[config.mk]
export PLATFORM = asap7
export DESIGN_NAME = uart_sat_counter
export DESIGN_NICKNAME = d
export VERILOG_FILES = /design/src/rtl/uart_sat_counter.sv
export SDC_FILE = /design/constraint.sdc
export NUM_CORES = 1
export LEC_CHECK = 0
export ABC_AREA = 1
export BUFFER_PORTS_ARGS = -buffer_cell BUFx4_ASAP7_75t_R
export CAP_MARGIN = 10
export CORE_UTILIZATION = 48
export CORNER = TC
export DETAILED_ROUTE_END_ITERATION = 12
export MAX_ROUTING_LAYER = M5
export PLACE_DENSITY_LB_ADDON = 0.15
export SLEW_MARGIN = 0
export SYNTH_ARGS = -nofsm -noshare
export SYNTH_HDL_FRONTEND = slang
export SYNTH_SLANG_ARGS = --single-unit
[constraint.sdc]
# times in ps, capacitances in fF
create_clock -name i_clk -period 190 [get_ports i_clk]
set_input_delay 19 -clock i_clk [delete_from_list [all_inputs] [get_ports i_clk]]
set_output_delay 19 -clock i_clk [all_outputs]
set_load 1 [all_outputs]
[src/rtl/uart_sat_counter.sv]
// Saturating event counter; clear beats a same-cycle increment.
// Updates one clk after i_inc/i_clr; never stalls.
module uart_sat_counter #(
    parameter int W = 8
) (
    input  logic         i_clk,
    input  logic         i_rst,
    input  logic         i_inc,
    input  logic         i_clr,
    output logic [W-1:0] o_count
);

    logic [W-1:0] r_count;

    always_ff @(posedge i_clk) begin
        if (i_rst || i_clr) begin
            r_count <= '0;
        end else if (i_inc && (r_count != {W{1'b1}})) begin
            r_count <= r_count + 1'b1;
        end
    end

    assign o_count = r_count;

endmodule

# Word level (Yosys, flattened, before mapping)
# Index checks and enable logic that the tools add are counted.
[word_totals]
wordCells = 5
out_inout_bits = 8
regBits = 8
[classes]
reduce_logical = 2
n_eq_ne = 1
n_addsub = 1
[ops]
columns = ["cell", "count"]
rows = [
  ["$add 8x1->8 const B", 1],
  ["$ne 8x8->1 const B", 1],
  ["$logic_and 1x1->1", 1],
  ["$logic_or 1x1->1", 1],
]

# Logic depth before layout (Yosys ltp)
# Gate-level depths: netlist of the first run.
[logic_depth]
depth_word = 2
depth_mapped = 7

# Least setup slack after synthesis of the first run
# Ideal clock, no wire load.
[synth_timing]
path_type = "reg2reg"
startpoint = "register r_count[2] (netlist: o_count[2])"
endpoint = "register r_count[2] (netlist: o_count[2])"
arrival_ps = 175.1
t_required_ps = 169.9
setup_time_ps = 20.1
path_stages_with_launch = 6
slack_ps = -5.2
n_path_buf = 0
synth_period_minus_slack_ps = 195.2
cell_sequence = "DFFHQNx1 > NOR2x1 > NAND2x2 > NOR2x2 > OA21x2 > NOR2x2"
[synth_between]
elab_chain_len = 2
word_cells_on_any_way = 3
cone_classes = "add/sub (1); eq/ne (1); reduce/logical (1)"
[synth_lines]
columns = ["item", "line_no", "text"]
rows = [
  ["start, declared", "13", "logic [W-1:0] r_count;"],
  ["start signal, assigned", "19", "r_count <= r_count + 1'b1;"],
  ["branches (longest 2 deep; another with $add 8x1->8)", "n/a", ""],
]
# Several ways; the timed one is not identified.
# A chain may end at the register's enable or synchronous reset.

# Final worst setup path of the first run
[layout_timing]
startpoint = "register r_count[4] (netlist: o_count[4])"
endpoint = "register r_count[7] (netlist: o_count[7])"
# Same word-level chain as after synthesis.

==> results of run 1 <==
[cell usage in the layout (no fill, tap or decap)]
master / instances
BUFx3: 14
BUFx4: 11
DFFHQNx1: 8
INVx1: 7
NOR2x1: 7
NOR2x2: 6
INVx2: 4
NAND2x2: 4
NOR3x1: 4
NAND2x1: 4
OAI21x1: 4
AO21x1: 4
BUFx2: 3
OA21x2: 2
AND2x2: 2
AOI21x1: 2
AND2x4: 1
AND3x4: 1
OA211x2: 1
NAND3x1: 1
AND3x1: 1
[through the flow]
stage	hold WS (ps)	util	worst slack [ps]	TNS, ps
after global routing	17.6	0.693	-3.49	-7.44
final	17.8	0.693	2.78	0
after global placement	59.4	0.650	1.51	0
after floorplan	42.8	-	-1.41	-2.30
after CTS	17.4	0.668	0.199	0
after detailed placement	60.4	0.650	0.656	0
[cells by family (layout without fill, tap and decap cells)]
group,count (synthesis),in the layout,synth area share
compound gates,13,13,0.167
buf+inv,13,39,0.0872
flops,8,8,0.285
simple gates,31,31,0.461
[worst paths after layout]
kind,endpoint,slack [ps],depth (start not counted)
worst max register to register,o_count[7]$_SDFFE_PP0P_,3,5
worst min register to register,o_count[4]$_SDFFE_PP0P_,87,3
worst max-delay path,o_count[7]$_SDFFE_PP0P_,3,5
worst min-delay path,o_count[0]$_SDFFE_PP0P_,18,3
[power breakdown]
group	switching (mW)	internal, mW
Clock	0.0181	0.0162
Combinational	0.00528	0.00483
Sequential	0.000452	0.0505
Total	0.0239	0.0715
[per-layer routing]
| metal | part of all wire | routed length, um | global-route usage |
|---|---|---|---|
| M2 | 0.37 | 53 | 0.102 |
| M3 | 0.49 | 71 | 0.107 |
| M4 | 0.083 | 12 | 0.0284 |
| M5 | 0.055 | 8 | 0.0388 |
| M6 | 0 | 0 | - |
| M7 | 0 | 0 | - |
[critical path, stage by stage, from the launching register on]
cell and delay, ps:
DFFHQNx1 69, NOR2x2 23, BUFx3 24, AND3x1 23
AO21x1 18, AND2x2 19
[timing repair]
item / in CTS / in global routing
endpoints found under the setup margin: 1 / 9
pin swaps: 0 / 1
hold buffers: 0 / 0
setup buffers: 1 / 4
gates resized for setup: 0 / 4
[cell type report]
class                           count  area, um2  share of cell area
Timing Repair Buffer               25       2.35               0.204
Tap cell                           30      0.875              0.0759
Sequential cell                     8       2.33               0.203
Inverter                           11      0.539              0.0468
Multi-Input combinational cell     44       5.21               0.452
Clock buffer                        3      0.219              0.0190
==> flow_metrics.py, run 1 <==
metrics = {
    "cells_and_area": {
        "fin_cells": 121,
        "drive_gt1_frac": 0.538,
        "antennaDiodeCount": 0,
        "fill_cells": 92,
        "final_nets": 97,
        "largest_reg_flops": 8,
        "area_growth_pct": 40.6,
        "finalInstanceArea_um2": 11.5,
    },
    "logic_synthesis": {
        "ys.flop_type": "DFFHQNx1",
        "ys_warn_count": 1,
        "yosys.area.top_type": "DFFHQNx1",
        "syn_inst": 65,
        "yosys_register_bits": 8,
        "yosysMostFrequentCell": "INVx1",
        "syn_avg_cell_area_um2": 0.126,
        "synth_top_area_share": 0.285,
        "synth.distinct_cells": 19,
        "syn_area_um2": 8.19,
        "synthesis.nets": 69,
        "netlist_top_cells_area": "DFFHQNx1 (28%), NOR2x2 (8.9%), NOR2x1 (8.5%)",
        "synth_commonest_cells": "INVx1 (11), DFFHQNx1 (8), NOR2x1 (8), NOR2x2 (5)",
        "async_reset_ff_frac": 0,
        "yosysSeqAreaShare": 0.285,
    },
    "power": {
        "power_mw": 0.0954,
        "p_per_area_nw_per_um2": 8280,
        "ir_drop_mv": 2.98,
        "cellLeakagePower_nw": 11.8,
    },
    "min_path": {
        "min_from": "i_inc",
        "hold_class": "primary input to register",
    },
    "floorplanning": {
        "boundaryPins": 12,
        "start_util": 0.493,
        "die_h_um": 6.13,
        "chipWidth_um": 6.13,
        "core_um2": 16.6,
        "die-area_um2": 37.6,
        "num_rows": 15,
    },
    "placed_design": {
        "placedCellCount": 113,
        "globalplace.congestion": 0.511,
        "placed_area_um2": 10.8,
        "portBuffers": 11,
        "hpwl_um": 116,
    },
    "cts": {
        "clockRootBuffer": "BUFx2",
        "cts_made_buffers": 3,
        "clock_latency_ps": 38,
        "clock_path_buffers": 2,
        "h-tree-depth": 1,
        "clk_pin_slew_ps": 17,
        "cts_tree": "built",
        "cts.sinks": 8,
    },
    "timing": {
        "tightest_slew_ps": 51.1,
        "rsz0062_at_grt": "true",
        "hold_viol_final": 0,
        "period_share": 0.985,
        "slew_headroom": 0.840,
        "clock.fmax_mhz": 5340,
        "finClkSkew_ps": 2.25,
        "period_minus_slack_ps": 187,
        "slew_violations": 0,
        "setup_viol": 0,
    },
    "detailed_routing": {
        "wl_um": 145,
        "drt_pass1_iterations": 2,
        "final_antenna_net_count": 0,
        "remaining_drc_errors": 0,
        "drtIter0Drc": 4,
        "vias": 615,
        "wl_per_cell_um": 1.20,
        "viasPerCell": 5.08,
    },
    "critical_path": {
        "arrival_ps": 214,
        "crit_fanout": 3,
        "cp-start-kind": "register",
        "startpoint": "o_count[4]$_SDFFE_PP0P_",
        "path_class": "register to register",
        "reg2reg_from": "o_count[4]$_SDFFE_PP0P_",
        "cp-end-kind": "register",
        "required_ps": 217,
    },
    "global_routing": {
        "grt_pass1_vias": 612,
        "grt_first_pass_wirelength_um": 237,
        "overflow": 0,
        "grt_use_total": 0.0729,
        "grt_max_degree": 7,
    },
    "status": {
        "status": "finished, final reports clean",
    },
    "run": {
        "maxCapViolations": 0,
    },
}
Note: power is estimated with default switching activity, not from simulation.
==> run 2, diff against run 1 <==
Settings changed: ABC_AREA 1 to unset, CORE_AREA set to 1 1 5.1 5.3, CORE_UTILIZATION 48 to unset, DIE_AREA set to 0 0 6.1 6.3.
==> run 2 against run 1 <==
  * The run now ends with negative setup slack unresolved
  * Global-route usage is 2.0 points lower
  * Final cell count is 15% lower
  * Sequential share of layout area is 5.1 points higher
  * Clock power is 3% lower
  * Highest routed layer unchanged
==> flow_metrics.py, run 2 <==
metrics = {
    "power": {
        "swShare": 0.225,
        "p_comb_frac": 0.080,
        "p_switching_mw": 0.0205,
        "p_seq_frac": 0.556,
        "p_per_area_nw_per_um2": 9930,
        "cellLeakagePower_nw": 10.6,
        "intPower_mw": 0.0707,
        "power_frac_clock": 0.364,
        "ir_drop_mv": 2.38,
    },
    "status": {
        "status": "finished, violations left",
        "violations": "negative setup slack",
    },
    "logic_synthesis": {
        "netlist_top_cells_area": "DFFHQNx1 (44%), OAI21x1 (11%), OR3x1 (9.8%)",
        "synth_top_area_share": 0.437,
        "yosysSeqAreaShare": 0.437,
        "ys_warn_count": 1,
        "syn_area_um2": 5.34,
        "syn_inst": 42,
        "yosysMostFrequentCell": "INVx1",
        "yosys_register_bits": 8,
        "synth_commonest_cells": "INVx1 (9), DFFHQNx1 (8), OR3x1 (6), OAI21x1 (5)",
        "synth.distinct_cells": 13,
        "synthesis.nets": 46,
        "ys.flop_type": "DFFHQNx1",
        "async_reset_ff_frac": 0,
        "yosys.area.top_type": "DFFHQNx1",
        "syn_avg_cell_area_um2": 0.127,
    },
    "cells_and_area": {
        "antennaDiodeCount": 0,
        "final_util": 0.560,
        "largest_reg_flops": 8,
        "layout_commonest_cell": "BUFx3",
        "final_nets": 79,
        "final_cell_mix": "BUFx3 (13), BUFx4 (11), INVx1 (9)",
        "fin_cells": 103,
        "drive_gt1_frac": 0.493,
        "area_growth_pct": 72.1,
    },
    "placed_design": {
        "portBuffers": 11,
        "placedCellCount": 96,
        "globalplace.congestion": 0.513,
        "hpwl_um": 86.1,
    },
    "floorplanning": {
        "boundaryPins": 12,
        "start_util": 0.325,
        "num_rows": 15,
        "core_um2": 16.4,
        "die-area_um2": 38.4,
        "chipWidth_um": 6.10,
        "die_h_um": 6.30,
    },
    "critical_path": {
        "required_ps": 223,
        "crit_fanout": 2,
        "cp_common_cell": "OR3x1",
        "cp_cell_sequence": "OR3x1 > OR4x2 > OR3x1 > OA211x2",
        "cp-start-kind": "register",
        "slowest_stage": "DFFHQNx1",
        "slowest_delay_ps": 54,
        "path_class": "register to register",
        "critPathTopFamily": "simple AND/OR/NAND/NOR gates",
        "cp_num_buf_inv": 0,
        "cp-end-kind": "register",
        "arrival_ps": 241,
    },
    "timing": {
        "setup_viol": 5,
        "period_share": 1.09,
        "timing.hold.ws_ps": 12.7,
        "slew_violations": 0,
        "hold_viol_final": 0,
        "finClkSkew_ps": 2.01,
        "rsz0062_at_grt": "true",
        "clock.fmax_mhz": 4820,
        "slew_headroom": 0.835,
        "tightest_slew_ps": 52.9,
        "period_minus_slack_ps": 207,
        "finalWorstSetupSlack_ps": -17.5,
        "fin_tns_setup_ps": -56.1,
    },
    "run": {
        "maxCapViolations": 0,
    },
    "cts": {
        "cts.sinks": 8,
        "clock_latency_ps": 38,
        "clock_path_buffers": 2,
        "cts_tree": "built",
        "h-tree-depth": 1,
        "cts_made_buffers": 3,
        "clockRootBuffer": "BUFx2",
        "clk_pin_slew_ps": 15,
    },
    "global_routing": {
        "grt_max_degree": 8,
        "grt_use_total": 0.0525,
        "grt_first_pass_wirelength_um": 187,
        "grt_pass1_vias": 487,
        "overflow": 0,
    },
    "detailed_routing": {
        "vias": 498,
        "remaining_drc_errors": 0,
        "drtIter0Drc": 9,
        "wl_per_cell_um": 1.08,
        "wl_um": 111,
        "drt_pass1_iterations": 2,
        "viasPerCell": 4.83,
        "final_antenna_net_count": 0,
    },
    "min_path": {
        "hold_class": "primary input to register",
    },
}
## run 2: metrics by stage
step	setup slack, ps	instance area [um2]	total power, mW
after detailed placement	-26.5	8.47	0.0589
after global placement	-25.7	8.47	0.0589
final	-17.5	9.19	0.0912
after floorplan	-45.6	5.34	0.0550
after global routing	-23.2	9.19	0.0940
after CTS	-18.5	9.19	0.0916
## run 2: power groups by stage
| stage | Sequential, mW | Combinational (mW) | Clock, mW |
|---|---|---|---|
| after global routing | 0.0507 | 0.00760 | 0.0358 |
| after detailed placement | 0.0523 | 0.00654 | 0 |
| final | 0.0508 | 0.00730 | 0.0332 |
| after global placement | 0.0523 | 0.00655 | 0 |
| after floorplan | 0.0526 | 0.00244 | 0 |
| after CTS | 0.0507 | 0.00724 | 0.0337 |
## run 2: path summary, 6_finish.rpt
| check | cells after the start | slack (ps) | to | start |
|---|---|---|---|---|
| worst max register to register | 4 | -17 | o_count[6]$_SDFFE_PP0P_ | o_count[2]$_SDFFE_PP0P_ |
| worst min-delay path | 3 | 13 | o_count[7]$_SDFFE_PP0P_ | i_rst |
| worst min register to register | 2 | 67 | o_count[4]$_SDFFE_PP0P_ | o_count[4]$_SDFFE_PP0P_ |
| worst max-delay path | 4 | -17 | o_count[6]$_SDFFE_PP0P_ | o_count[2]$_SDFFE_PP0P_ |
## run 2: cells by family (layout without fill, tap and decap cells)
family                 after synthesis  after routing  synth area share
AOI/OAI and AO/OA                   11             11             0.246
buffers and inverters                9             40            0.0738
DFF                                  8              8             0.437
and+or+nand+nor                     14             14             0.243
## run 2: tightest hold or removal path: stages
cell and delay (ps):
BUFx2 13, BUFx4 22, AOI211x1 9
## run 2: layer usage
| layer | global-route usage | vias to the layer above | wire length [um] |
|---|---|---|---|
| M7 | - | - | 0 |
| M6 | - | 0 | 0 |
| M5 | 0.0283 | 0 | 6 |
| M4 | 0.0241 | 10 | 7 |
| M3 | 0.0667 | 21 | 50 |
| M2 | 0.0828 | 257 | 47 |
| M1 | - | 210 | - |
## run 2: timing repair
| action | 4_1_cts | 5_1_grt |
|---|---|---|
| hold buffers | 2 | 0 |
| resized for setup | 2 | 0 |
| hold endpoints to repair | 1 | 0 |
| setup buffers | 2 | 0 |
| endpoints found under the setup margin | 7 | 7 |
| pin swaps | 7 | 10 |
## run 2: layout make-up
type | instances | area (um2)
clock buffers | 3 | 0.219
fillers | 92 | 7.22
inverters | 9 | 0.394
multi-input cells | 25 | 2.67
flip-flops and latches | 8 | 2.33
well taps | 30 | 0.875
repair buffers | 28 | 2.70
==> run 3, diff against run 2 <==
Settings changed: PLACE_DENSITY_LB_ADDON 0.15 to unset.
==> run 3 against run 2 <==
  * The flow still finishes with violations (negative setup slack)
  * Maximum frequency fell by 1.5%
  * Critical path type unchanged
  * Design area fell by 0.63%
  * Critical endpoint unchanged
  * Combinational power fell by 2%
  * Power fell by 0.70%
  * Sequential cell count did not move
  * Clock skew barely moved
  * Non-clock buffer count did not move
  * Largest power group unchanged
  * Hold slack improved by 0.79 ps
==> flow_metrics.py, run 3 (synthesis results as in run 2) <==
metrics = {
    "critical_path": {
        "worst-r2r-setup-slack_ps": -21,
        "path_class": "register to register",
        "cp_num_buf_inv": 0,
        "crit_fanout": 2,
        "cp_common_cell": "OR3x1",
        "critPathTopFamily": "simple AND/OR/NAND/NOR gates",
        "slowest_delay_ps": 55,
        "required_ps": 222,
        "slowest_stage": "DFFHQNx1",
        "arrival_ps": 243,
        "cp-end-kind": "register",
        "cp-start-kind": "register",
        "cp_cell_sequence": "OR3x1 > OR4x2 > OR3x1 > OA211x2",
    },
    "timing": {
        "finClkSkew_ps": 2.00,
        "slew_headroom": 0.830,
        "clock.fmax_mhz": 4750,
        "fin_tns_setup_ps": -77.8,
        "timing.hold.ws_ps": 13.5,
        "rsz0062_at_grt": "true",
        "hold_viol_final": 0,
        "period_share": 1.11,
        "finalWorstSetupSlack_ps": -20.5,
        "setup_viol": 7,
        "period_minus_slack_ps": 211,
        "slew_violations": 0,
        "tightest_slew_ps": 54.4,
    },
    "placed_design": {
        "placed_area_um2": 8.38,
        "hpwl_um": 83.4,
        "portBuffers": 11,
        "globalplace.congestion": 0.508,
    },
    "global_routing": {
        "grt_pass1_vias": 509,
        "overflow": 0,
        "grt_max_degree": 8,
        "grt_first_pass_wirelength_um": 190,
        "grt_use_total": 0.0511,
    },
    "cts": {
        "cts_tree": "built",
        "cts_made_buffers": 3,
        "clockRootBuffer": "BUFx2",
        "cts.sinks": 8,
        "clock_path_buffers": 2,
        "clock_latency_ps": 37,
        "clk_pin_slew_ps": 16,
        "h-tree-depth": 1,
    },
    "floorplanning": {
        "boundaryPins": 12,
        "num_rows": 15,
        "core_um2": 16.4,
        "chipWidth_um": 6.10,
        "die-area_um2": 38.4,
        "start_util": 0.325,
        "die_h_um": 6.30,
    },
    "status": {
        "violations": "negative setup slack",
        "status": "finished, violations left",
    },
    "detailed_routing": {
        "final_antenna_net_count": 0,
        "vias": 489,
        "wl_per_cell_um": 1.02,
        "drt_pass1_iterations": 2,
        "drtIter0Drc": 4,
        "wl_um": 105,
        "remaining_drc_errors": 0,
        "viasPerCell": 4.75,
    },
    "cells_and_area": {
        "antennaDiodeCount": 0,
        "drive_gt1_frac": 0.479,
        "final_util": 0.556,
        "fill_cells": 85,
        "final_cell_mix": "BUFx3 (13), BUFx4 (11), INVx1 (9)",
        "largest_reg_flops": 8,
        "final_nets": 79,
        "area_growth_pct": 71.0,
        "finalInstanceArea_um2": 9.13,
        "layout_commonest_cell": "BUFx3",
    },
    "power": {
        "p_per_area_nw_per_um2": 9930,
        "ir_drop_mv": 2.95,
        "cellLeakagePower_nw": 10.6,
    },
    "min_path": {
        "hold_class": "primary input to register",
    },
    "run": {
        "maxCapViolations": 0,
    },
}
run 3: cell types whose count changed in the layout (fill, tap and decap cells not counted):
cell / previous run / this run
NOR2x1: 1 / 2
NOR2x2: 1 / 0
run 3: per-stage QoR:
stage | setup slack (ps) | std cells | power [mW]
3_5_place_dp | -52.0 | 95 | 0.0589
2_1_floorplan | -45.6 | 42 | 0.0550
3_3_place_gp | -49.8 | 95 | 0.0589
6_report | -20.5 | 103 | 0.0906
4_1_cts | -21.7 | 102 | 0.0911
5_1_grt | -22.6 | 103 | 0.0935
run 3: worst paths after layout:
check	start	endpoint	depth (start not counted)
setup / recovery	o_count[3]$_SDFFE_PP0P_	o_count[6]$_SDFFE_PP0P_	4
setup reg to reg	o_count[3]$_SDFFE_PP0P_	o_count[6]$_SDFFE_PP0P_	4
hold reg to reg	o_count[7]$_SDFFE_PP0P_	o_count[7]$_SDFFE_PP0P_	2
hold / removal	i_rst	o_count[7]$_SDFFE_PP0P_	3
run 3: area by class of cell:
class / instances / area, um2 / share of cell area
Clock buffer: 3 / 0.219 / 0.0240
Sequential cell: 8 / 2.33 / 0.256
Timing Repair Buffer: 28 / 2.70 / 0.296
Multi-Input combinational cell: 25 / 2.61 / 0.286
Tap cell: 30 / 0.875 / 0.0958
Inverter: 9 / 0.394 / 0.0431
run 3: power by group:
part	switching, mW	internal [mW]	leakage (nW)
Sequential	0.000233	0.0505	1.76
Clock	0.0165	0.0161	0.205
Combinational	0.00314	0.00404	8.60
run 3: layer usage:
metal,part of all wire,routed length [um],global-route usage,up-vias
M7,0,0,-,-
M6,0,0,-,0
M5,0.029,3,0.0229,0
M4,0.086,9,0.0275,11
M3,0.47,49,0.0683,16
M2,0.41,43,0.0772,252
M1,-,-,-,210
run 3: tightest hold or removal path, delay by kind of cell:
kind | cells | cell delay [ps]
buf+inv | 2 | 36
compound gates | 1 | 9
run 3: what timing repair did:
action / 4_1_cts / 5_1_grt
resized for setup: 1 / 0
setup endpoints to repair: 8 / 7
setup buffers: 2 / 1
endpoints found under the hold margin: 1 / 0
pin swaps: 5 / 4
hold buffers: 2 / 0
